--- src/rtl/adc_pkg.sv ---
// adc_pkg: scheduler state encoding, converter-core error codes and status bit positions
package adc_pkg;
  localparam logic [2:0] ST_IDLE = 3'd0;
  localparam logic [2:0] ST_SETTLE = 3'd1;
  localparam logic [2:0] ST_START = 3'd2;
  localparam logic [2:0] ST_WAIT = 3'd3;
  localparam logic [2:0] ST_CAPTURE = 3'd4;
  typedef enum logic [2:0] {
    S_IDLE = ST_IDLE,
    S_SETTLE = ST_SETTLE,
    S_START = ST_START,
    S_WAIT = ST_WAIT,
    S_CAPTURE = ST_CAPTURE
  } sched_state_t;
  localparam logic [2:0] ERR_NONE = 3'd0;
  localparam logic [2:0] ERR_OVR_POS = 3'd1;
  localparam logic [2:0] ERR_OVR_NEG = 3'd2;
  localparam logic [2:0] ERR_RUNDOWN = 3'd3;
  localparam logic [2:0] ERR_N0 = 3'd4;
  localparam logic [2:0] ERR_N1 = 3'd5;
  localparam int STAT_BUSY = 0;
  localparam int STAT_CORE_ERR = 1;
  localparam int STAT_TIMEOUT = 2;
  localparam int STAT_OVERFLOW = 3;
endpackage

--- src/rtl/adc_result_fifo.sv ---
// adc_result_fifo: shift-register FIFO whose head entry doubles as the output register
module adc_result_fifo #(
  parameter int WIDTH = 32,
  parameter int DEPTH = 4
) (
  input  logic             clk,
  input  logic             rst,
  input  logic             push,
  input  logic [WIDTH-1:0] din,
  input  logic             pop,
  output logic [WIDTH-1:0] dout,
  output logic             full,
  output logic             empty
);
  localparam int CW = $clog2(DEPTH + 1);
  logic [DEPTH*WIDTH-1:0] q, q_d;
  logic [CW-1:0] cnt;
  logic do_pop, do_push;
  assign empty = cnt == '0;
  assign full = cnt == CW'(DEPTH);
  assign do_pop = pop && !empty;
  assign do_push = push && (!full || do_pop);
  assign dout = q[WIDTH-1:0];
  // Pop shifts toward the head first, so a simultaneous push lands behind the survivors
  always_comb begin
    q_d = do_pop ? q >> WIDTH : q;
    if (do_push) q_d[(int'(cnt) - int'(do_pop)) * WIDTH +: WIDTH] = din;
  end
  // Storage and occupancy
  always_ff @(posedge clk)
    if (rst) begin
      q <= '0;
      cnt <= '0;
    end else begin
      q <= q_d;
      cnt <= cnt + CW'(do_push) - CW'(do_pop);
    end
endmodule

--- src/rtl/adc_conv_scheduler.sv ---
// adc_conv_scheduler: runs settle/start/wait/capture conversion cycles and buffers results (ADC_AUTOZERO_EN adds zero/input auto-zero)
module adc_conv_scheduler
  import adc_pkg::*;
#(
  parameter int CNT_W = 32,
  parameter int NPLC_W = 10,
  parameter int SETTLE_MS = 2,
  parameter int TIMEOUT_MS = 4,
  parameter int FIFO_DEPTH = 4
) (
  input  logic              clk,
  input  logic              rst,
  input  logic              tick_1ms,
  input  logic              enable,
  input  logic [NPLC_W-1:0] nplc,
  output logic              conv_start,
  output logic              sel_zero,
  input  logic              conv_done,
  input  logic [2:0]        conv_err,
  input  logic [CNT_W-1:0]  conv_result,
  output logic              res_valid,
  input  logic              res_ready,
  output logic [CNT_W-1:0]  res_data,
  input  logic              stat_clr,
  output logic [3:0]        stat
);
  localparam int SW = $clog2(SETTLE_MS + 1);
  localparam int TW = $clog2((1 << NPLC_W) + TIMEOUT_MS + 1);
  logic [2:0] state, state_d;
  logic [SW-1:0] scnt;
  logic [TW-1:0] tcnt, lim;
  logic [NPLC_W-1:0] nplc_q;
  logic [CNT_W-1:0] raw_q, push_data;
  logic [2:0] err_q;
  logic ph, settle_hit, to_hit, push, full, empty, ovf, tmo, cerr;
  assign lim = TW'(nplc_q) + TW'(TIMEOUT_MS);
  assign settle_hit = tick_1ms && scnt == SW'(SETTLE_MS - 1);
  assign to_hit = tick_1ms && tcnt + TW'(1) == lim;
  assign push = state == ST_CAPTURE && err_q == ERR_NONE && !ph;
  assign conv_start = state == ST_START;
  assign sel_zero = ph;
  assign res_valid = !empty;
  // Next state: a done pulse in WAIT takes priority over the final timeout tick
  always_comb begin
    state_d = state;
    case (state)
      ST_IDLE: state_d = enable ? ST_SETTLE : ST_IDLE;
      ST_SETTLE: state_d = settle_hit ? ST_START : ST_SETTLE;
      ST_START: state_d = ST_WAIT;
      ST_WAIT: state_d = conv_done ? ST_CAPTURE : to_hit ? ST_IDLE : ST_WAIT;
      ST_CAPTURE: state_d = enable ? ST_SETTLE : ST_IDLE;
      default: state_d = ST_IDLE;
    endcase
  end
  // Sequencer state, tick counters and the latched core outputs used during CAPTURE
  always_ff @(posedge clk)
    if (rst) begin
      state <= ST_IDLE;
      scnt <= '0;
      tcnt <= '0;
      nplc_q <= '0;
      raw_q <= '0;
      err_q <= ERR_NONE;
    end else begin
      state <= state_d;
      scnt <= state == ST_SETTLE ? scnt + SW'(tick_1ms) : '0;
      tcnt <= state == ST_WAIT ? tcnt + TW'(tick_1ms) : '0;
      if (state == ST_IDLE && enable) nplc_q <= nplc == '0 ? NPLC_W'(1) : nplc;
      if (state == ST_WAIT && conv_done) begin
        raw_q <= conv_result;
        err_q <= conv_err;
      end
    end
`ifdef ADC_AUTOZERO_EN
  logic [CNT_W-1:0] zero_ref;
  logic [CNT_W:0] diff;
  assign diff = {raw_q[CNT_W-1], raw_q} - {zero_ref[CNT_W-1], zero_ref};
  assign push_data = diff[CNT_W] != diff[CNT_W-1] ? {diff[CNT_W], {(CNT_W-1){~diff[CNT_W]}}} : diff[CNT_W-1:0];
  // Phase starts at zero on leaving IDLE and toggles each capture; a timeout leaves it untouched
  always_ff @(posedge clk)
    if (rst) begin
      ph <= 1'b1;
      zero_ref <= '0;
    end else begin
      if (state == ST_IDLE && enable) ph <= 1'b1;
      else if (state == ST_CAPTURE && enable) ph <= ~ph;
      if (state == ST_CAPTURE && err_q == ERR_NONE && ph) zero_ref <= raw_q;
    end
`else
  assign push_data = raw_q;
  // Every conversion measures the input once the scheduler has left IDLE
  always_ff @(posedge clk)
    ph <= rst ? 1'b1 : (state == ST_IDLE && enable) ? 1'b0 : ph;
`endif
  // Sticky status: a set event in the clear cycle still sets the bit
  always_ff @(posedge clk)
    if (rst) begin
      ovf <= 1'b0;
      tmo <= 1'b0;
      cerr <= 1'b0;
    end else begin
      ovf <= (push && full && !res_ready) || (ovf && !stat_clr);
      tmo <= (state == ST_WAIT && !conv_done && to_hit) || (tmo && !stat_clr);
      cerr <= (state == ST_CAPTURE && err_q != ERR_NONE) || (cerr && !stat_clr);
    end
  // Status word assembly
  always_comb begin
    stat = '0;
    stat[STAT_BUSY] = state != ST_IDLE;
    stat[STAT_CORE_ERR] = cerr;
    stat[STAT_TIMEOUT] = tmo;
    stat[STAT_OVERFLOW] = ovf;
  end
  adc_result_fifo #(.WIDTH(CNT_W), .DEPTH(FIFO_DEPTH)) u_fifo (
    .clk(clk),
    .rst(rst),
    .push(push),
    .din(push_data),
    .pop(res_ready),
    .dout(res_data),
    .full(full),
    .empty(empty)
  );
endmodule

--- config.mk ---
export PLATFORM = asap7
export DESIGN_NAME = adc_conv_scheduler
export DESIGN_NICKNAME = d
export VERILOG_FILES = /design/src/rtl/adc_pkg.sv /design/src/rtl/adc_result_fifo.sv /design/src/rtl/adc_conv_scheduler.sv
export SDC_FILE = /design/constraint.sdc
export NUM_CORES = 1
export LEC_CHECK = 0
export BUFFER_PORTS_ARGS = -buffer_cell BUFx2_ASAP7_75t_R
export CAP_MARGIN = 15
export CORE_MARGIN = 1
export CORE_UTILIZATION = 62
export CORNER = TC
export CTS_CLUSTER_SIZE = 28
export DETAILED_ROUTE_END_ITERATION = 16
export PLACE_DENSITY = 0.91
export SLEW_MARGIN = 25
export SYNTH_ARGS = -nofsm -noshare
export SYNTH_HDL_FRONTEND = slang
export SYNTH_SLANG_ARGS = --single-unit
--- constraint.sdc ---
# times in ps, capacitances in fF
create_clock -name clk -period 780 [get_ports clk]
set_input_delay 39 -clock clk [delete_from_list [all_inputs] [get_ports clk]]
set_output_delay 39 -clock clk [all_outputs]
set_load 10 [all_outputs]
--- asap7_excerpts/config.mk ---
# Some lines of asap7/config.mk
# A value set with ?= is a default, which the design's own settings replace.
export DONT_USE_CELLS          = *x1p*_ASAP7* *xp*_ASAP7*
export DONT_USE_CELLS          += SDF* ICG*
export MIN_ROUTING_LAYER       ?= M2
export MIN_CLK_ROUTING_LAYER   ?= M4
export MAX_ROUTING_LAYER       ?= M7
--- asap7_excerpts/tech.lef ---
# Some lines of asap7/lef/asap7_tech_1x_201209.lef
LAYER M1
  TYPE ROUTING ;
  DIRECTION VERTICAL ;
  PITCH 0.036 ;
  WIDTH 0.018 ;
END M1
LAYER M2
  TYPE ROUTING ;
  DIRECTION HORIZONTAL ;
  WIDTH 0.018 ;
  PITCH 0.045 0.036 ;
END M2
LAYER M3
  TYPE ROUTING ;
  DIRECTION VERTICAL ;
  PITCH 0.036 ;
  WIDTH 0.018 ;
END M3
LAYER M4
  TYPE ROUTING ;
  DIRECTION HORIZONTAL ;
  PITCH 0.048 ;
  WIDTH 0.024 ;
END M4
LAYER M5
  TYPE ROUTING ;
  DIRECTION VERTICAL ;
  PITCH 0.048 ;
  WIDTH 0.024 ;
END M5
LAYER M6
  TYPE ROUTING ;
  DIRECTION HORIZONTAL ;
  PITCH 0.064 ;
  WIDTH 0.032 ;
END M6
LAYER M7
  TYPE ROUTING ;
  DIRECTION VERTICAL ;
  PITCH 0.064 ;
  WIDTH 0.032 ;
  TYPE ROUTING ;
  DIRECTION VERTICAL ;
END M7
# Some lines of asap7/lef/asap7sc7p5t_28_R_1x_220121a.lef
SITE asap7sc7p5t
  CLASS CORE ;
  SIZE 0.054 BY 0.270 ;
END asap7sc7p5t
--- asap7_excerpts/setRC.tcl ---
# Some lines of asap7/setRC.tcl
# kohm/um and fF/um, for estimates until the routed wires are extracted.
set_layer_rc -layer M2 -resistance 4.62311E-02 -capacitance 1.84542E-01
set_layer_rc -layer M3 -resistance 3.63251E-02 -capacitance 1.53955E-01
set_layer_rc -layer M4 -resistance 2.03083E-02 -capacitance 1.89434E-01
set_layer_rc -layer M5 -resistance 1.93005E-02 -capacitance 1.71593E-01
set_layer_rc -layer M6 -resistance 1.18619E-02 -capacitance 1.76146E-01
set_layer_rc -layer M7 -resistance 1.25311E-02 -capacitance 1.47030E-01
set_wire_rc -signal -resistance 3.23151E-02 -capacitance 1.73323E-01
set_wire_rc -clock -resistance 5.13971E-02 -capacitance 1.44549E-01
--- asap7_excerpts/cells.lib ---
/* An excerpt, not the whole library; the values are those that the flow read. It holds, for a
   selection of cell families, the type with the most instances after synthesis of run 1. Some cells
   of the worst setup path after layout of run 1 are included. Delay tables are given for some arcs
   of that path, cut to the rows and columns near its slews and loads. Where several tables fit an
   arc's edges, the slowest sets its delay; tables that set no delay on this path are left out. The
   other tables are samples, cut to their first index points. All files have the units and
   conditions of the first. Everything else is left out. */
/* asap7/lib/NLDM/asap7sc7p5t_INVBUF_RVT_TT_nldm_220122.lib.gz */
library (asap7sc7p5t_INVBUF_RVT_TT_nldm_211120) {
  delay_model : table_lookup;
  capacitive_load_unit (1,ff);
  leakage_power_unit : "1pW";
  time_unit : "1ps";
  voltage_unit : "1V";
  nom_temperature : 25;
  nom_voltage : 0.7;
  operating_conditions (PVT_0P7V_25C) {
    process : 1;
    temperature : 25;
    voltage : 0.7;
  }
  lu_table_template (delay_template_7x7_x1) {
    variable_1 : input_net_transition;
    variable_2 : total_output_net_capacitance;
  }
  cell (BUFx2_ASAP7_75t_R) {
    area : 0.0729;
    leakage_power () {
      value : 136.426;
    }
    pin (Y) {
      direction : output;
      function : "A";
      max_capacitance : 92.16;
    }
    pin (A) {
      direction : input;
      capacitance : 0.534279;
    }
  }
  cell (BUFx3_ASAP7_75t_R) {
    area : 0.08748;
    pin (Y) {
      direction : output;
      function : "A";
      max_capacitance : 92.16;
      timing () {
        related_pin : "A";
        timing_sense : positive_unate;
        timing_type : combinational;
        cell_rise (delay_template_7x7_x1) {
          index_1 ("40, 80, 160, 320");
          index_2 ("23.04, 46.08");
          values ( \
            "55.5787, 85.9752", \
            "62.842, 93.3083", \
            "72.6131, 103.187", \
            "85.4655, 115.86" \
          );
        }
      }
    }
    pin (A) {
      direction : input;
      capacitance : 0.62959;
    }
  }
}
/* asap7/lib/NLDM/asap7sc7p5t_OA_RVT_TT_nldm_211120.lib.gz */
library (asap7sc7p5t_OA_RVT_TT_nldm_211120) {
  lu_table_template (delay_template_7x7_x1) {
    variable_1 : input_net_transition;
    variable_2 : total_output_net_capacitance;
  }
  cell (OA211x2_ASAP7_75t_R) {
    area : 0.11664;
    pin (Y) {
      direction : output;
      function : "(A1 * B * C) + (A2 * B * C)";
      max_capacitance : 92.16;
      timing () {
        related_pin : "C";
        timing_sense : positive_unate;
        timing_type : combinational;
        when : "(A1 * !A2 * B)";
        cell_rise (delay_template_7x7_x1) {
          index_1 ("10, 20, 40");
          index_2 ("11.52, 23.04, 46.08, 92.16");
          values ( \
            "51.6055, 74.7399, 120.387, 211.38", \
            "53.4413, 76.5944, 122.238, 213.232", \
            "56.7526, 79.9123, 125.55, 216.543" \
          );
        }
      }
    }
    pin (A1) {
      direction : input;
      capacitance : 0.488092;
    }
    pin (A2) {
      direction : input;
      capacitance : 0.516908;
    }
    pin (B) {
      direction : input;
      capacitance : 0.393812;
    }
    pin (C) {
      direction : input;
      capacitance : 0.404454;
    }
  }
  cell (OA21x2_ASAP7_75t_R) {
    area : 0.10206;
    pin (Y) {
      direction : output;
      function : "(A1 * B) + (A2 * B)";
      max_capacitance : 92.16;
      timing () {
        related_pin : "A2";
        timing_sense : positive_unate;
        timing_type : combinational;
        cell_rise (delay_template_7x7_x1) {
          index_1 ("10, 20");
          index_2 ("1.44, 2.88, 5.76");
          values ( \
            "21.9589, 25.6327, 31.9927", \
            "25.0815, 28.7889, 35.1427" \
          );
        }
      }
    }
    pin (A1) {
      direction : input;
      capacitance : 0.554684;
    }
    pin (A2) {
      direction : input;
      capacitance : 0.584891;
    }
    pin (B) {
      direction : input;
      capacitance : 0.572654;
    }
  }
}
/* asap7/lib/NLDM/asap7sc7p5t_SEQ_RVT_TT_nldm_220123.lib */
library (asap7sc7p5t_SEQ_RVT_TT_nldm_220123) {
  lu_table_template (delay_template_7x7) {
    variable_1 : input_net_transition;
    variable_2 : total_output_net_capacitance;
  }
  power_lut_template (passive_power_template_7x1) {
    variable_1 : input_transition_time;
  }
  cell (DFFHQNx1_ASAP7_75t_R) {
    area : 0.2916;
    leakage_power () {
      value : 229.737;
    }
    pin (QN) {
      direction : output;
      function : "IQN";
      max_capacitance : 46.08;
      timing () {
        related_pin : "CLK";
        timing_sense : non_unate;
        timing_type : rising_edge;
        cell_fall (delay_template_7x7) {
          index_1 ("5, 10, 20");
          index_2 ("5.76, 11.52, 23.04");
          values ( \
            "71.3712, 92.0028, 130.155", \
            "73.1098, 93.7363, 131.906", \
            "76.3841, 97.0178, 135.181" \
          );
        }
      }
    }
    pin (CLK) {
      direction : input;
      capacitance : 0.474736;
      internal_power () {
        when : "(!D * !QN)";
        fall_power (passive_power_template_7x1) {
          index_1 ("5, 10, 20");
          values ( \
            "0.573837, 0.570405, 0.564506" \
          );
        }
      }
    }
    pin (D) {
      direction : input;
      capacitance : 0.558822;
    }
    ff (IQN,IQNN) {
      clocked_on : "CLK";
      next_state : "!D";
    }
  }
}
/* asap7/lib/NLDM/asap7sc7p5t_SIMPLE_RVT_TT_nldm_211120.lib.gz */
library (asap7sc7p5t_SIMPLE_RVT_TT_nldm_211120) {
  lu_table_template (delay_template_7x7_x1) {
    variable_1 : input_net_transition;
    variable_2 : total_output_net_capacitance;
  }
  power_lut_template (power_template_7x7_x1) {
    variable_1 : input_transition_time;
    variable_2 : total_output_net_capacitance;
  }
  cell (AND2x2_ASAP7_75t_R) {
    area : 0.08748;
    pin (Y) {
      direction : output;
      function : "(A * B)";
      max_capacitance : 92.16;
      timing () {
        related_pin : "B";
        timing_sense : positive_unate;
        timing_type : combinational;
        cell_rise (delay_template_7x7_x1) {
          index_1 ("80, 160, 320");
          index_2 ("1.44, 2.88");
          values ( \
            "35.9253, 39.6315", \
            "44.7857, 48.6958", \
            "55.5272, 59.9823" \
          );
        }
      }
    }
    pin (A) {
      direction : input;
      capacitance : 0.483326;
    }
    pin (B) {
      direction : input;
      capacitance : 0.526322;
    }
  }
  cell (NAND2x1_ASAP7_75t_R) {
    area : 0.08748;
    leakage_power () {
      value : 91.2355;
    }
    pin (Y) {
      direction : output;
      function : "(!A) + (!B)";
      max_capacitance : 46.08;
    }
    pin (A) {
      direction : input;
      capacitance : 0.990183;
    }
    pin (B) {
      direction : input;
      capacitance : 0.990331;
    }
  }
  cell (NAND3x1_ASAP7_75t_R) {
    area : 0.16038;
    pin (Y) {
      direction : output;
      function : "(!A) + (!B) + (!C)";
      max_capacitance : 46.08;
      timing () {
        related_pin : "C";
        timing_sense : negative_unate;
        timing_type : combinational;
        cell_rise (delay_template_7x7_x1) {
          index_1 ("40, 80");
          index_2 ("11.52, 23.04, 46.08");
          values ( \
            "70.7125, 116.105, 207.285", \
            "86.2338, 131.619, 222.094" \
          );
        }
      }
    }
    pin (A) {
      direction : input;
      capacitance : 1.29358;
    }
    pin (B) {
      direction : input;
      capacitance : 1.26033;
    }
    pin (C) {
      direction : input;
      capacitance : 1.208;
    }
  }
  cell (OR2x2_ASAP7_75t_R) {
    area : 0.08748;
    leakage_power () {
      value : 150.186;
    }
    pin (Y) {
      direction : output;
      function : "(A) + (B)";
      max_capacitance : 92.16;
      timing () {
        related_pin : "A";
        timing_sense : positive_unate;
        timing_type : combinational;
        cell_rise (delay_template_7x7_x1) {
          index_1 ("20, 40, 80");
          index_2 ("1.44, 2.88");
          values ( \
            "23.8738, 27.2537", \
            "29.8404, 33.2585", \
            "38.0545, 41.5903" \
          );
        }
      }
      internal_power () {
        related_pin : "B";
        rise_power (power_template_7x7_x1) {
          index_1 ("5, 10");
          index_2 ("1.44, 2.88");
          values ( \
            "0.171217, 0.179948", \
            "0.167326, 0.175991" \
          );
        }
      }
    }
    pin (A) {
      direction : input;
      capacitance : 0.506717;
    }
    pin (B) {
      direction : input;
      capacitance : 0.520764;
    }
  }
}
== Word-level counts from Yosys, hierarchy flattened ==
Index checks and enable logic that the tools add are counted.

* Register bits after elaboration: 196
* Input bits: 52
* Output and inout port bits: 39
* Logic and storage cells: 75

* Add/subtract/negate cells: 8
* Equal/unequal tests: 7
* Shifts and indexed selects: 2
* Multiplexer cells: 9
* Bitwise logic cells: 2
* Reduce and logical (&&, ||, !) cells: 35

{| class="wikitable"
|+ Operators by type and width
! cell !! number
|-
| 128-bit two-way mux || 2
|-
| 128-bit bitwise mux || 1
|-
| 32-bit by 33-bit variable shift with 128-bit output, first input constant || 1
|-
| 32-bit by 33-bit indexed part select with 128-bit output || 1
|-
| 32-bit negation with 33-bit output || 1
|-
| 1-bit logical AND || 16
|-
| 3-bit case mux with 4 select lines || 1
|-
| 10-bit by 3-bit adder with 11-bit output, second input constant || 1
|-
| 11-bit by 1-bit adder with 11-bit output || 1
|-
| 11-bit by 1-bit adder with 11-bit output, second input constant || 1
|-
| 11-bit equality test || 1
|-
| 10-bit logical NOT || 1
|-
| 10-bit two-way mux || 1
|-
| 3-bit logical NOT || 3
|-
| 3-bit by 2-bit equality test with 1-bit output, second input constant || 2
|-
| 3-bit equality test, second input constant || 2
|-
| 1-bit logical NOT || 6
|-
| 3-bit nonzero test || 2
|-
| 2-bit OR reduction || 3
|-
| 1-bit logical OR || 4
|-
| 2-bit two-way mux || 2
|-
| 3-bit by 1-bit subtractor with 4-bit output || 1
|-
| 3-bit by 1-bit adder with 3-bit output || 1
|-
| 3-bit by 1-bit equality test with 1-bit output, second input constant || 1
|-
| other kinds (6) || 7
|}

== Logic depth before layout (Yosys ltp) ==
Gate-level depths: netlist of run 1.

* Word-level depth: 8
* Mapped depth: 9
* Mapped depth without buffers: 8

== Modules after synthesis ==
From an unflattened synthesis of run 1, not the netlist that was laid out.

* Cell total of the unflattened synthesis: 1143
* Area total of the unflattened synthesis: 149.562 µm²

{| class="wikitable"
|+ Modules (own cells, without submodules)
! module !! times used !! cells an instance !! area each (µm²) !! seq. area each (µm²)
|-
| adc_result_fifo || 1 || 790 || 103.999 || 38.200
|-
| adc_conv_scheduler || 1 || 353 || 45.562 || 18.954
|}

== Least setup slack after synthesis of run 1 ==
No wires, ideal clock.

* Path kind: register -> register
* Start: reg nplc_q[4]
* End: reg tmo
* Library setup time: 20.5 ps
* Data arrival time: 297.0 ps
* Required time: 759.5 ps
* Path slack: 462.6 ps
* Stages on the path, launching flop included: 9
* Path buffers: 2
* Period minus slack after synthesis: 317.4 ps
* Cell sequence: DFFHQNx1 BUFx6f OR5x1 BUFx3 OR4x1 XNOR2x1 XNOR2x1 AND5x2 AO32x1

* Word-level cells in the longest chain between the ends: 5

{| class="wikitable"
|+ RTL lines
! what !! RTL line !! text
|-
| from (decl) || adc_conv_scheduler.sv:32 || <nowiki>logic [NPLC_W-1:0] nplc_q;</nowiki>
|-
| from (signal assigned) || adc_conv_scheduler.sv:68 || <nowiki>if (state == ST_IDLE && enable) nplc_q <= nplc == '0 ? NPLC_W'(1) : nplc;</nowiki>
|-
| 10-bit by 3-bit adder with 11-bit output || adc_conv_scheduler.sv:36 || <nowiki>assign lim = TW'(nplc_q) + TW'(TIMEOUT_MS);</nowiki>
|-
| 11-bit equality test || adc_conv_scheduler.sv:38 || <nowiki>assign to_hit = tick_1ms && tcnt + TW'(1) == lim;</nowiki>
|-
| 1-bit logical AND || adc_conv_scheduler.sv:38 ||
|-
| 1-bit logical AND || adc_conv_scheduler.sv:103 || <nowiki>tmo <= (state == ST_WAIT && !conv_done && to_hit) || (tmo && !stat_clr);</nowiki>
|-
| 1-bit logical OR || adc_conv_scheduler.sv:103 ||
|-
| to (signal assigned) || adc_conv_scheduler.sv:103 ||
|-
| to (decl) || adc_conv_scheduler.sv:35 || <nowiki>logic ph, settle_hit, to_hit, push, full, empty, ovf, tmo, cerr;</nowiki>
|}

Every way passes these cells.
A chain may end at the register's enable or synchronous reset.

== Final worst setup path of run 1 ==
* Start: reg u_fifo.cnt[1]
* End: reg u_fifo.q[32]

* Word-level cells in the longest chain between the ends: 8
* Elaborated cells between the ends (all ways): 14
* Those cells by class: add/sub: 2; eq/ne: 1; shift: 2; mux: 3; reduce/logical: 6

{| class="wikitable"
|+ RTL lines
! what !! RTL line !! text
|-
| from (decl) || adc_result_fifo.sv:17 || <nowiki>logic [CW-1:0] cnt;</nowiki>
|-
| from (signal assigned) || adc_result_fifo.sv:36 || <nowiki>cnt <= cnt + CW'(do_push) - CW'(do_pop);</nowiki>
|-
| 3-bit logical NOT || adc_result_fifo.sv:19 || <nowiki>assign empty = cnt == '0;</nowiki>
|-
| 1-bit logical NOT || adc_result_fifo.sv:21 || <nowiki>assign do_pop = pop && !empty;</nowiki>
|-
| 1-bit logical AND || adc_result_fifo.sv:21 ||
|-
| 3-bit by 1-bit subtractor with 4-bit output || adc_result_fifo.sv:27 || <nowiki>if (do_push) q_d[(int'(cnt) - int'(do_pop)) * WIDTH +: WIDTH] = din;</nowiki>
|-
| 32-bit negation with 33-bit output || adc_result_fifo.sv:27 ||
|-
| 32-bit by 33-bit indexed part select with 128-bit output / 32-bit by 33-bit variable shift with 128-bit output (equally long branches) || adc_result_fifo.sv:27 ||
|-
| 128-bit bitwise mux || adc_result_fifo.sv:27 ||
|-
| 128-bit two-way mux * || adc_result_fifo.sv:27 ||
|-
| to (signal assigned) || adc_result_fifo.sv:35 || <nowiki>q <= q_d;</nowiki>
|-
| to (decl) || adc_result_fifo.sv:16 || <nowiki>logic [DEPTH*WIDTH-1:0] q, q_d;</nowiki>
|}

Every way passes the cells marked *; elsewhere a longest branch is shown, timed or not.

== The excerpt's cells in the synthesized netlist of run 1 ==
{| class="wikitable"
|+ Instances and area
! cell type !! number !! area (µm²)
|-
| DFFHQNx1 || 196 || 57.154
|-
| OR2x2 || 130 || 11.372
|-
| BUFx2 || 125 || 9.112
|-
| NAND2x1 || 88 || 7.698
|-
| OA211x2 || 80 || 9.331
|-
| OA21x2 || 72 || 7.348
|-
| AND2x2 || 15 || 1.312
|-
| BUFx3 || 5 || 0.437
|-
| NAND3x1 || 1 || 0.160
|-
| types not in the excerpt (25) || 473 || 43.857
|-
| all cells || 1185 || 147.783
|}

== Cell delays on the worst setup path of the routed design of run 1 ==
Loads are pin plus wire capacitance. Wire resistance can move a delay away from a plain table lookup.

* Path kind: register -> register
* Clock arrival at the launching flip-flop: 86.3 ps

{| class="wikitable"
|+ Arc by arc
! cell type !! timing arc !! edge in and out !! input wire delay (ps) !! input slew (ps) !! fanout !! output load (fF) !! cell delay (ps)
|-
| DFFHQNx1 || CLK->QN || rise->fall || 0.0 || 19.8 || 8 || 6.83 || 79.9
|-
| NAND3x1 || C->Y || fall->rise || 0.7 || 62.1 || 17 || 13.20 || 84.3
|-
| BUFx3 || A->Y || rise->rise || 0.6 || 137.6 || 52 || 38.15 || 85.9
|-
| AND3x1 || C->Y || rise->rise || 3.6 || 126.5 || 2 || 2.66 || 46.7
|-
| OR2x2 || A->Y || rise->rise || 0.1 || 32.0 || 3 || 2.39 || 29.6
|-
| OA211x2 || C->Y || rise->rise || 0.2 || 15.7 || 32 || 24.44 || 76.5
|-
| AND2x2 || B->Y || rise->rise || 2.2 || 119.7 || 1 || 0.65 || 38.2
|-
| OA21x2 || A2->Y || rise->rise || 0.0 || 12.0 || 1 || 0.73 || 20.7
|}

* Data arrival time: 555.7 ps
* Required time: 851.7 ps
* Path slack: 295.9 ps

==> impl_metrics.ini, run 1 <==
[status]
outcome = finished, final reports clean

[yosys]
synthFlopType = DFFHQNx1
synth-simple-area-share_pct = 27.8
yosysSeqAreaShare_pct = 38.7
synth_fa_ha_area_share_pct = 0.138
synth_cell_types = 34
syn_inst = 1185
ys.warnings.count = 1
synth_comb_area_leader = simple AND/OR/NAND/NOR gates
avgSynthCellArea_sq_um = 0.125
synthXorXnorAreaFrac_pct = 2.53
synthArstFlopShare_pct = 0
netlist_area_sq_um = 148
synth-seq-cells = 196
synth_compound_area_share_pct = 22.2
synthesis.nets = 1238

[cts]
cts_buffer_depth = 2
cts_buffers = 17
cts.sinks = 196
clk_pin_slew_ps = 20
clkLatencyLatePin_ps = 87
cts_root_buffer = BUFx4
h-tree-depth = 4
cts_tree = built

[timing]
min_period_over_period_pct = 62.1
post-route-min-period_ps = 484
setup_tns_ps = 0
rsz0062_at_grt = no
tightest_slew_ps = 214
final_max_slew_viol_count = 0
hold_viol_final = 0
skew_ps = 6.45
setup_viol = 0
fin_hold_ws_ps = 1.56
relSlewSlack_pct = 33.0
finalWorstSetupSlack_ps = 296
fmax_mhz = 2070

[place]
place_worst_setup_slack_ps = 300
dpl.hpwl_um = 1690
portBuffers = 90
place_congestion = 0.533
placed_area_sq_um = 149

[cells_and_area]
antenna_cells = 0
fillers = 1133
area_growth_pct = 10.5
drive_above_1_share_pct = 43.2
design_area_sq_um = 163
final_nets = 1328

[drt]
ant_nets = 0
wl_per_cell_um = 1.98
avgViaCountPerCell = 7.42
vias = 10400
dr.pass1.iters = 4
drc = 0
routed_wl_um = 2770
drt_iter0_drc = 241

[hold_path]
holdPathStages = 4
hold_path.class = primary input to register
worstHoldStart = conv_done
holdPathEnd = state[0]$_SDFF_PP0_

[pwr]
pwr-share-clk_pct = 22.2
power_density_mw_per_mm2 = 7000
peakVddDrop_mv = 2.68
sw_frac_of_total_pct = 33.3
p_seq_share_pct = 36.5
total_power_mw = 1.14
cellLeakagePower_nw = 154
switching_power_mw = 0.381
p_int_mw = 0.763
p_comb_share_pct = 41.3

[setup_path]
worstPathRequired_ps = 852
critPathKind = register to register
slowest_delay_ps = 86
rr_endpoint = u_fifo.q[32]$_SDFF_PP0_
r2r_start = u_fifo.cnt[1]$_SDFF_PP0_
arrival_ps = 556
r2r_setup_slack_ps = 296
cp-start-kind = register
cp_slowest_cell = BUFx3
crit_path_max_fanout = 52
cp-end-kind = register
reg2reg_depth = 7
crit_path_cell_trace = NAND3x1 -> BUFx3 -> AND3x1 -> OR2x2 -> OA211x2 -> AND2x2 -> OA21x2

[floorplanning]
num_rows = 56
pin_count = 91
core-area_sq_um = 233
start_util_pct = 63.5
die_y_um = 17.4
die_area_sq_um = 304
die_w_um = 17.4

[job]
drv_cap = 0

[grt]
grt.total_usage_pct = 11.0
grt_pass1_wl_um = 4490
grt_pass1_vias = 9660
grt_overflow = 0
grt_start_max_net_pins = 73
per-stage QoR:
stage | utilization [%] | instances
after CTS | 69.2 | 1382
final | 70.2 | 1400
after detailed placement | 64.0 | 1266
after global routing | 70.2 | 1400
after global placement | 63.9 | 1264
after floorplan | - | 1185
kinds of logic (layout without fill, tap and decap cells):
group / after synthesis / after routing
AO/OA/AOI/OAI: 306 / 306
XOR/XNOR: 23 / 23
adder cells (fa/ha/maj): 1 / 1
buffers and inverters: 197 / 300
flip-flops: 196 / 196
AND/OR/NAND/NOR: 462 / 462
power groups by stage:
| stage | combinational (mW) | clock, mW | sequential [mW] |
|---|---|---|---|
| floorplan | 0.444 | 0 | 0.421 |
| global placement | 0.455 | 0 | 0.428 |
| detailed placement | 0.461 | 0 | 0.429 |
| CTS | 0.471 | 0.255 | 0.418 |
| global route | 0.490 | 0.263 | 0.420 |
| finish | 0.473 | 0.254 | 0.417 |
how the worst max path moves through the flow:
stage,cells after the start,to,from,slack [ps]
finish,7,u_fifo.q[32]$_SDFF_PP0_,u_fifo.cnt[1]$_SDFF_PP0_,296
global route,7,u_fifo.q[32]$_SDFF_PP0_,u_fifo.cnt[1]$_SDFF_PP0_,283
CTS,7,u_fifo.q[32]$_SDFF_PP0_,u_fifo.cnt[1]$_SDFF_PP0_,299
detailed placement,7,u_fifo.q[32]$_SDFF_PP0_,u_fifo.cnt[1]$_SDFF_PP0_,300
global placement,7,u_fifo.q[33]$_SDFF_PP0_,u_fifo.cnt[1]$_SDFF_PP0_,304
floorplan,8,tmo$_SDFF_PP0_,nplc_q[4]$_SDFFE_PP0P_,463
state kept, by name (all words and copies together), names as in the netlist:
register and count:
u_fifo.cnt 3, ovf 1, u_fifo.q 128, tcnt 11, tmo 1, err_q 3
scnt 2, state 3, sel_zero 1, nplc_q 10, push_data 32, cerr 1
critical path: cells and delay by family, from the launching register on:
kind	cells	cell delay [ps]
compound gates	2	97
buf+inv	1	86
flops	1	80
simple gates	4	199
timing repair:
action | 4_1_cts | 5_1_grt
hold buffers | 84 | 10
resized for setup | 0 | 0
setup buffers | 0 | 0
endpoints found under the hold margin | 51 | 10
synthesized netlist by cell type, types with 2 or more instances:
| master | instances | share of area (%) |
|---|---|---|
| OA21x2 | 72 | 5.0 |
| DFFHQNx1 | 196 | 39 |
| AOI21x1 | 65 | 5.1 |
| BUFx3 | 5 | 0.30 |
| OR3x1 | 54 | 3.2 |
| AND4x1 | 3 | 0.21 |
| XNOR2x2 | 14 | 1.5 |
| AO221x1 | 2 | 0.20 |
| OR4x1 | 9 | 0.62 |
| AO21x1 | 72 | 4.3 |
| NAND2x1 | 88 | 5.2 |
| BUFx2 | 125 | 6.2 |
| XNOR2x1 | 3 | 0.36 |
| NOR2x1 | 73 | 4.3 |
| INVx1 | 64 | 1.9 |
| AND3x1 | 83 | 4.9 |
| XOR2x2 | 6 | 0.65 |
| AO32x1 | 4 | 0.32 |
| OA211x2 | 80 | 6.3 |
| AOI211x1 | 2 | 0.24 |
| OAI22x1 | 2 | 0.20 |
| OR2x2 | 130 | 7.7 |
| NOR3x1 | 3 | 0.33 |
| OAI21x1 | 6 | 0.47 |
| AND2x2 | 15 | 0.89 |
cell type report:
cell class / instances / area (sq um) / area share (%)
repair buffers: 203 / 16.1 / 9.85
inverters: 65 / 2.87 / 1.76
clock buffers: 23 / 4.88 / 2.99
flip-flops and latches: 196 / 57.2 / 35.0
clock inverters: 9 / 1.14 / 0.696
well taps: 112 / 3.27 / 2.00
multi-input cells: 792 / 78.0 / 47.7
layout by cell type, fill, tap and decap left out, drive strengths merged:
master,synthesis,routed
CKINVDC,0,1
AO32,4,4
DFFHQN,196,196
AOI21,65,65
AND2,15,15
OAI22,2,2
AO21,72,72
BUF,132,226
INV,65,73
AND4,3,3
NOR2,73,73
OA211,80,80
FA,1,1
OAI21,6,6
AND5,2,2
OR4,9,9
OA21,72,72
AO221,2,2
NAND2,88,88
OR3,54,54
XOR2,6,6
NOR3,3,3
NAND3,1,1
XNOR2,17,17
AOI211,2,2
OA31,1,1
OR2,130,130
OR5,1,1
AND3,83,83
per-layer routing:
layer / track usage (%) / wire, um
M2: 25.1 / 1020
M3: 23.4 / 1410
M4: 2.92 / 286
M5: 2.03 / 51
M6: 0 / 0
M7: 0 / 0
Power figures use the tool's default switching activity.
==> run 2: changes to the inputs <==
--- a/config.mk
+++ b/config.mk
@@ -5,14 +5,15 @@
 export SDC_FILE = /design/constraint.sdc
 export NUM_CORES = 1
 export LEC_CHECK = 0
+export ABC_AREA = 1
 export BUFFER_PORTS_ARGS = -buffer_cell BUFx2_ASAP7_75t_R
 export CAP_MARGIN = 15
 export CORE_MARGIN = 1
-export CORE_UTILIZATION = 62
+export CORE_UTILIZATION = 55
 export CORNER = TC
 export CTS_CLUSTER_SIZE = 28
 export DETAILED_ROUTE_END_ITERATION = 16
-export PLACE_DENSITY = 0.91
+export PLACE_DENSITY = 0.86
 export SLEW_MARGIN = 25
 export SYNTH_ARGS = -nofsm -noshare
 export SYNTH_HDL_FRONTEND = slang
==> constraint.sdc (replaced) <==
# times in ps, capacitances in fF
create_clock -name clk -period 390 [get_ports clk]
set_input_delay 19.5 -clock clk [delete_from_list [all_inputs] [get_ports clk]]
set_output_delay 19.5 -clock clk [all_outputs]
set_load 10 [all_outputs]
==> run 2 against run 1 <==
  * Count of clock-buffer cells in the layout up 3
  * Critical endpoint is now u_fifo.q[1]$_SDFF_PP0_
  * Area after synthesis rose by 2.0%
  * Non-clock buffer count rose by 57
  * Setup slack got worse by 290 ps
  * Synthesized cell count is 0.68% lower
  * Clock skew grew 1.6 ps
  * Global-route usage shrank 1.1 points
==> impl_metrics.ini, run 2 <==
[cts]
clk_pin_slew_ps = 20
cts_setup_buffers = 0
cts_root_buffer = BUFx4
clkLatencyLatePin_ps = 89
cts_tree = built
h-tree-depth = 4
cts_buffers = 17
cts_buffer_depth = 2
cts.sinks = 196

[timing]
final_max_slew_viol_count = 0
tightest_slew_ps = 307
skew_ps = 8.06
fin_hold_ws_ps = 3.27
rsz0062_at_grt = no
setup_viol = 0
setup_tns_ps = 0
relSlewSlack_pct = 4.05
min_period_over_period_pct = 97.7
post-route-min-period_ps = 381
hold_viol_final = 0
fmax_mhz = 2630

[hold_path]
hold_path.class = primary input to register
holdPathStages = 5

[place]
placed_area_sq_um = 154
place_congestion = 0.543
dpl.hpwl_um = 1630
portBuffers = 90

[cells_and_area]
multi_input_area_sq_um = 77.9
drive_above_1_share_pct = 35.8
largest_reg_flops = 128
regArea_sq_um = 57.2
design_area_sq_um = 172
fillers = 1332
top_register = u_fifo.q
area_growth_pct = 13.8
final_common_cell = BUFx2
finish.utilization_pct = 63.0
final_nets = 1382
antenna_cells = 0
layout_common_cells = BUFx2 (240), DFFHQNx1 (196), INVx1 (138)

[floorplanning]
die_w_um = 18.6
core-area_sq_um = 272
start_util_pct = 55.4
die_y_um = 18.6
pin_count = 91
num_rows = 61
die_area_sq_um = 344

[pwr]
sw_frac_of_total_pct = 31.1
cellLeakagePower_nw = 163
pwr-share-clk_pct = 37.2
p_comb_share_pct = 20.9
power_density_mw_per_mm2 = 8510
p_seq_share_pct = 42.0
p_int_mw = 1.01
total_power_mw = 1.46
switching_power_mw = 0.454
peakVddDrop_mv = 4.38

[grt]
grt_pass1_vias = 9897
grt_overflow = 0
grt.total_usage_pct = 9.93
grt_pass1_wl_um = 4570
grt_start_max_net_pins = 161

[yosys]
synth_top_area_share_pct = 37.9
synthesis.nets = 1230
synth-seq-cells = 196
syn_inst = 1177
synthArstFlopShare_pct = 0
synth_cell_types = 33
ys_top_cells_by_count = DFFHQNx1 (196), INVx1 (139), BUFx2 (118)
ys.warnings.count = 1
avgSynthCellArea_sq_um = 0.128
yosysTopAreaCell = DFFHQNx1
yosys-top-cells-area = DFFHQNx1 (38%), NAND2x1 (6.3%), OA211x2 (6.1%)
synth.most_common_cell = DFFHQNx1
synthFlopType = DFFHQNx1
netlist_area_sq_um = 151
yosysSeqAreaShare_pct = 37.9

[setup_path]
arrival_ps = 452
cp-start-kind = register
cp-startpoint = u_fifo.cnt[1]$_SDFF_PP0_
worstPathRequired_ps = 461
r2r_start = u_fifo.cnt[1]$_SDFF_PP0_
crit_path_max_fanout = 160
r2r_setup_slack_ps = 9
cp-end-kind = register
crit_path_end = u_fifo.q[1]$_SDFF_PP0_
rr_endpoint = u_fifo.q[1]$_SDFF_PP0_
reg2reg_depth = 7
critPathKind = register to register

[drt]
routed_wl_um = 2780
avgViaCountPerCell = 7.16
dr.pass1.iters = 6
ant_nets = 0
drc = 0
wl_per_cell_um = 1.90
drt_iter0_drc = 236
vias = 10500

[status]
outcome = finished, final reports clean

[job]
drv_cap = 0
## run 2: repair_timing
action	4_1_cts	5_1_grt
hold endpoints to repair	71	2
endpoints found under the setup margin	0	46
hold buffers	147	2
gates resized for setup	0	6
## run 2: cell type report
class                   count  area share (%)
multi-input cells         714            45.4
flip-flops and latches    196            33.3
repair buffers            260            11.7
inverters                 140            3.60
clock buffers              26            3.37
well taps                 122            2.07
clock inverters             4           0.502
## run 2: logic make-up (layout without fill, tap and decap cells)
family                     count (synthesis)  count (layout)  share of synthesized area (%)
DFF                                      196             196                           37.9
buffers and inverters                    267             430                           10.4
xor gates and xnor gates                  24              24                           2.55
and+or+nand+nor                          226             226                           13.8
AOI/OAI and AO/OA                        463             463                           35.2
adders and majority gates                  1               1                          0.135
## run 2: how the worst min path moves through the flow
stage / slack, ps / start / end
6_report: 3 / nplc[5] / nplc_q[0]$_SDFFE_PP0P_
3_3_place_gp: 52 / tick_1ms / tcnt[4]$_SDFF_PP0_
4_1_cts: 0.2 / nplc[4] / nplc_q[4]$_SDFFE_PP0P_
3_5_place_dp: 52 / tick_1ms / tcnt[4]$_SDFF_PP0_
2_1_floorplan: 32 / nplc[0] / nplc_q[0]$_SDFFE_PP0P_
5_1_grt: 2 / stat_clr / ovf$_SDFF_PP0_
## run 2: routing by layer
metal,wire length [um],global-route usage [%],vias to the layer above
M7,0,0,-
M6,0,0,0
M5,72,2.19,0
M4,273,2.77,84
M3,1410,21.0,570
M2,1020,22.3,5596
M1,-,-,4224
## run 2: critical path, stage by stage, from the launching register on
cell      delay, ps
DFFHQNx1         69
INVx2            19
OR3x1            37
NAND2x1          21
BUFx10           48
NAND2x1          19
OA211x2          49
NOR2x1           13
## run 2: power groups by stage
stage / Clock, mW / Combinational, mW / Sequential (mW)
6_report: 0.542 / 0.305 / 0.613
5_1_grt: 0.561 / 0.318 / 0.613
4_1_cts: 0.544 / 0.302 / 0.614
3_5_place_dp: 0 / 0.282 / 0.635
3_3_place_gp: 0 / 0.282 / 0.635
2_1_floorplan: 0 / 0.268 / 0.634
## run 2: metrics by stage
step	instances	setup WS [ps]
after global routing	1462	0.475
after global placement	1283	23.7
after CTS	1460	13.2
after detailed placement	1283	15.4
after floorplan	1177	1.33
final	1462	9.08
==> run 3: changes to the inputs <==
--- a/config.mk
+++ b/config.mk
@@ -9,11 +9,13 @@
 export BUFFER_PORTS_ARGS = -buffer_cell BUFx2_ASAP7_75t_R
 export CAP_MARGIN = 15
 export CORE_MARGIN = 1
-export CORE_UTILIZATION = 55
+export CORE_UTILIZATION = 56
 export CORNER = TC
+export CTS_BUF_LIST = BUFx4_ASAP7_75t_R
 export CTS_CLUSTER_SIZE = 28
 export DETAILED_ROUTE_END_ITERATION = 16
-export PLACE_DENSITY = 0.86
+export MAX_ROUTING_LAYER = M5
+export PLACE_DENSITY = 0.87
 export SLEW_MARGIN = 25
 export SYNTH_ARGS = -nofsm -noshare
 export SYNTH_HDL_FRONTEND = slang
==> run 3 against run 2 <==
  * Largest cell class unchanged
  * Register-to-register slack about the same
  * Total power down 16%
  * Fmax about the same
  * Count of clock-buffer cells in the layout down 8
  * Final area down 2.0%
  * Global-route usage up 2.7 points
  * Clock skew down 1.3 ps
  * Final cell count unchanged
  * Die area down 1.6%
  * First-iteration DRC count down 33%
  * Non-clock buffer count unchanged
==> impl_metrics.ini, run 3 (synthesized netlist as in run 2, its figures left out) <==
[status]
outcome = finished, final reports clean

[place]
place_congestion = 0.583
place_worst_setup_slack_ps = -0.172
placed_area_sq_um = 154
dpl.hpwl_um = 1680
portBuffers = 90

[setup_path]
crit_path_max_fanout = 26
cp-startpoint = u_fifo.cnt[2]$_SDFF_PP0_
crit_path_cell_trace = INVx1 -> OR3x1 -> NAND2x1 -> NOR2x1 -> AOI21x1 -> NOR2x2 -> BUFx4f -> AOI22x1 -> AOI211x1
reg2reg_depth = 9
r2r_setup_slack_ps = 9
critPathBufInv = 2
cp_slowest_cell = DFFHQNx1
arrival_ps = 452
critPathKind = register to register
slowest_delay_ps = 61
rr_endpoint = u_fifo.q[98]$_SDFF_PP0_
r2r_start = u_fifo.cnt[2]$_SDFF_PP0_
worstPathRequired_ps = 461
cp-end-kind = register
cp_top_family = simple AND/OR/NAND/NOR gates
cp-start-kind = register

[grt]
grt_start_max_net_pins = 161
grt_pass1_vias = 9711
grt.total_usage_pct = 12.7
grt_overflow = 0
grt_pass1_wl_um = 4490

[pwr]
p_comb_share_pct = 25.1
power_density_mw_per_mm2 = 7290
sw_frac_of_total_pct = 36.1
cellLeakagePower_nw = 157
p_seq_share_pct = 49.6
p_int_mw = 0.783
switching_power_mw = 0.442
peakVddDrop_mv = 7.63
pwr-share-clk_pct = 25.3

[cts]
cts_root_buffer = BUFx4
cts_tree = built
cts.sinks = 196
h-tree-depth = 4
clk_pin_slew_ps = 31
cts_buffers = 17
clkLatencyLatePin_ps = 79
cts_buffer_depth = 2

[cells_and_area]
area_growth_pct = 11.5
finish.utilization_pct = 63.4
final_common_cell = BUFx2
final_nets = 1382
top_register = u_fifo.q
layout_common_cells = BUFx2 (230), DFFHQNx1 (196), INVx1 (138)
design_area_sq_um = 168
antenna_cells = 0
drive_above_1_share_pct = 35.9
largest_reg_flops = 128

[drt]
vias = 10400
drt_iter0_drc = 159
routed_wl_um = 2700
wl_m2_um = 1040
dr.pass1.iters = 4
ant_nets = 0
avgViaCountPerCell = 7.09
wl_m3_um = 1390
drc = 0
wl_m4_um = 206
wl_per_cell_um = 1.84

[timing]
relSlewSlack_pct = 15.9
min_period_over_period_pct = 97.7
post-route-min-period_ps = 381
fin_hold_ws_ps = 3.97
setup_viol = 0
tightest_slew_ps = 269
setup_tns_ps = 0
fmax_mhz = 2620
finalWorstSetupSlack_ps = 8.86
hold_viol_final = 0
rsz0062_at_grt = no
final_max_slew_viol_count = 0
skew_ps = 6.76

[floorplanning]
pin_count = 91
die_y_um = 18.4
num_rows = 60
core-area_sq_um = 265
die_w_um = 18.4
die_area_sq_um = 339
start_util_pct = 56.9

[hold_path]
holdPathEnd = state[1]$_SDFF_PP0_
holdPathStages = 6
worstHoldStart = conv_done
hold_path.class = primary input to register

[job]
drv_cap = 0
==> run 3: worst max-delay path by stage <==
stage | endpoint | slack, ps | cells after the start
after global routing | u_fifo.q[43]$_SDFF_PP0_ | 0.2 | 11
after CTS | u_fifo.q[41]$_SDFF_PP0_ | 2 | 10
after detailed placement | u_fifo.q[41]$_SDFF_PP0_ | -0.2 | 10
after global placement | u_fifo.q[45]$_SDFF_PP0_ | 8 | 10
final | u_fifo.q[98]$_SDFF_PP0_ | 9 | 9
after floorplan | u_fifo.q[88]$_SDFF_PP0_ | 1 | 10
==> run 3: stage by stage <==
stage	power [mW]	std cells
floorplan	0.903	1177
global placement	0.917	1286
CTS	1.22	1438
detailed placement	0.919	1286
finish	1.23	1462
global route	1.26	1462
==> run 3: layer usage <==
| layer | GRT usage [%] | part of all wire, % | up-vias |
|---|---|---|---|
| M6 | - | 0 | 0 |
| M5 | 2.16 | 2.3 | 0 |
| M1 | - | - | 4226 |
| M2 | 22.5 | 39 | 5557 |
| M4 | 2.01 | 7.6 | 76 |
| M3 | 20.5 | 51 | 501 |
| M7 | - | 0 | - |
==> run 3: what timing repair did <==
action                     in CTS  in global routing
setup buffers                   1                  3
pin swaps                       1                  1
hold buffers                  119                 21
hold endpoints to repair       68                 21
resized for setup               0                  4
setup endpoints to repair      15                 45
==> run 3: cell type report <==
class | count | area, sq um
Clock buffer | 18 | 1.84
Timing Repair Buffer | 260 | 20.3
Fill cell | 1262 | 97.0
Inverter | 140 | 6.18
Tap cell | 120 | 3.50
Clock inverter | 14 | 1.14
Sequential cell | 196 | 57.2
Multi-Input combinational cell | 714 | 77.9
==> run 3: power by group through the flow <==
stage	clock, mW	combinational, mW	sequential, mW
floorplan	0	0.268	0.634
finish	0.311	0.308	0.607
detailed placement	0	0.285	0.634
CTS	0.310	0.303	0.608
global placement	0	0.283	0.634
global route	0.326	0.323	0.608
==> run 3: tightest hold or removal path: cells and delay by family <==
| family | cells | cell delay [ps] |
|---|---|---|
| buf+inv | 3 | 38 |
| compound gates | 2 | 19 |
| simple gates | 1 | 21 |
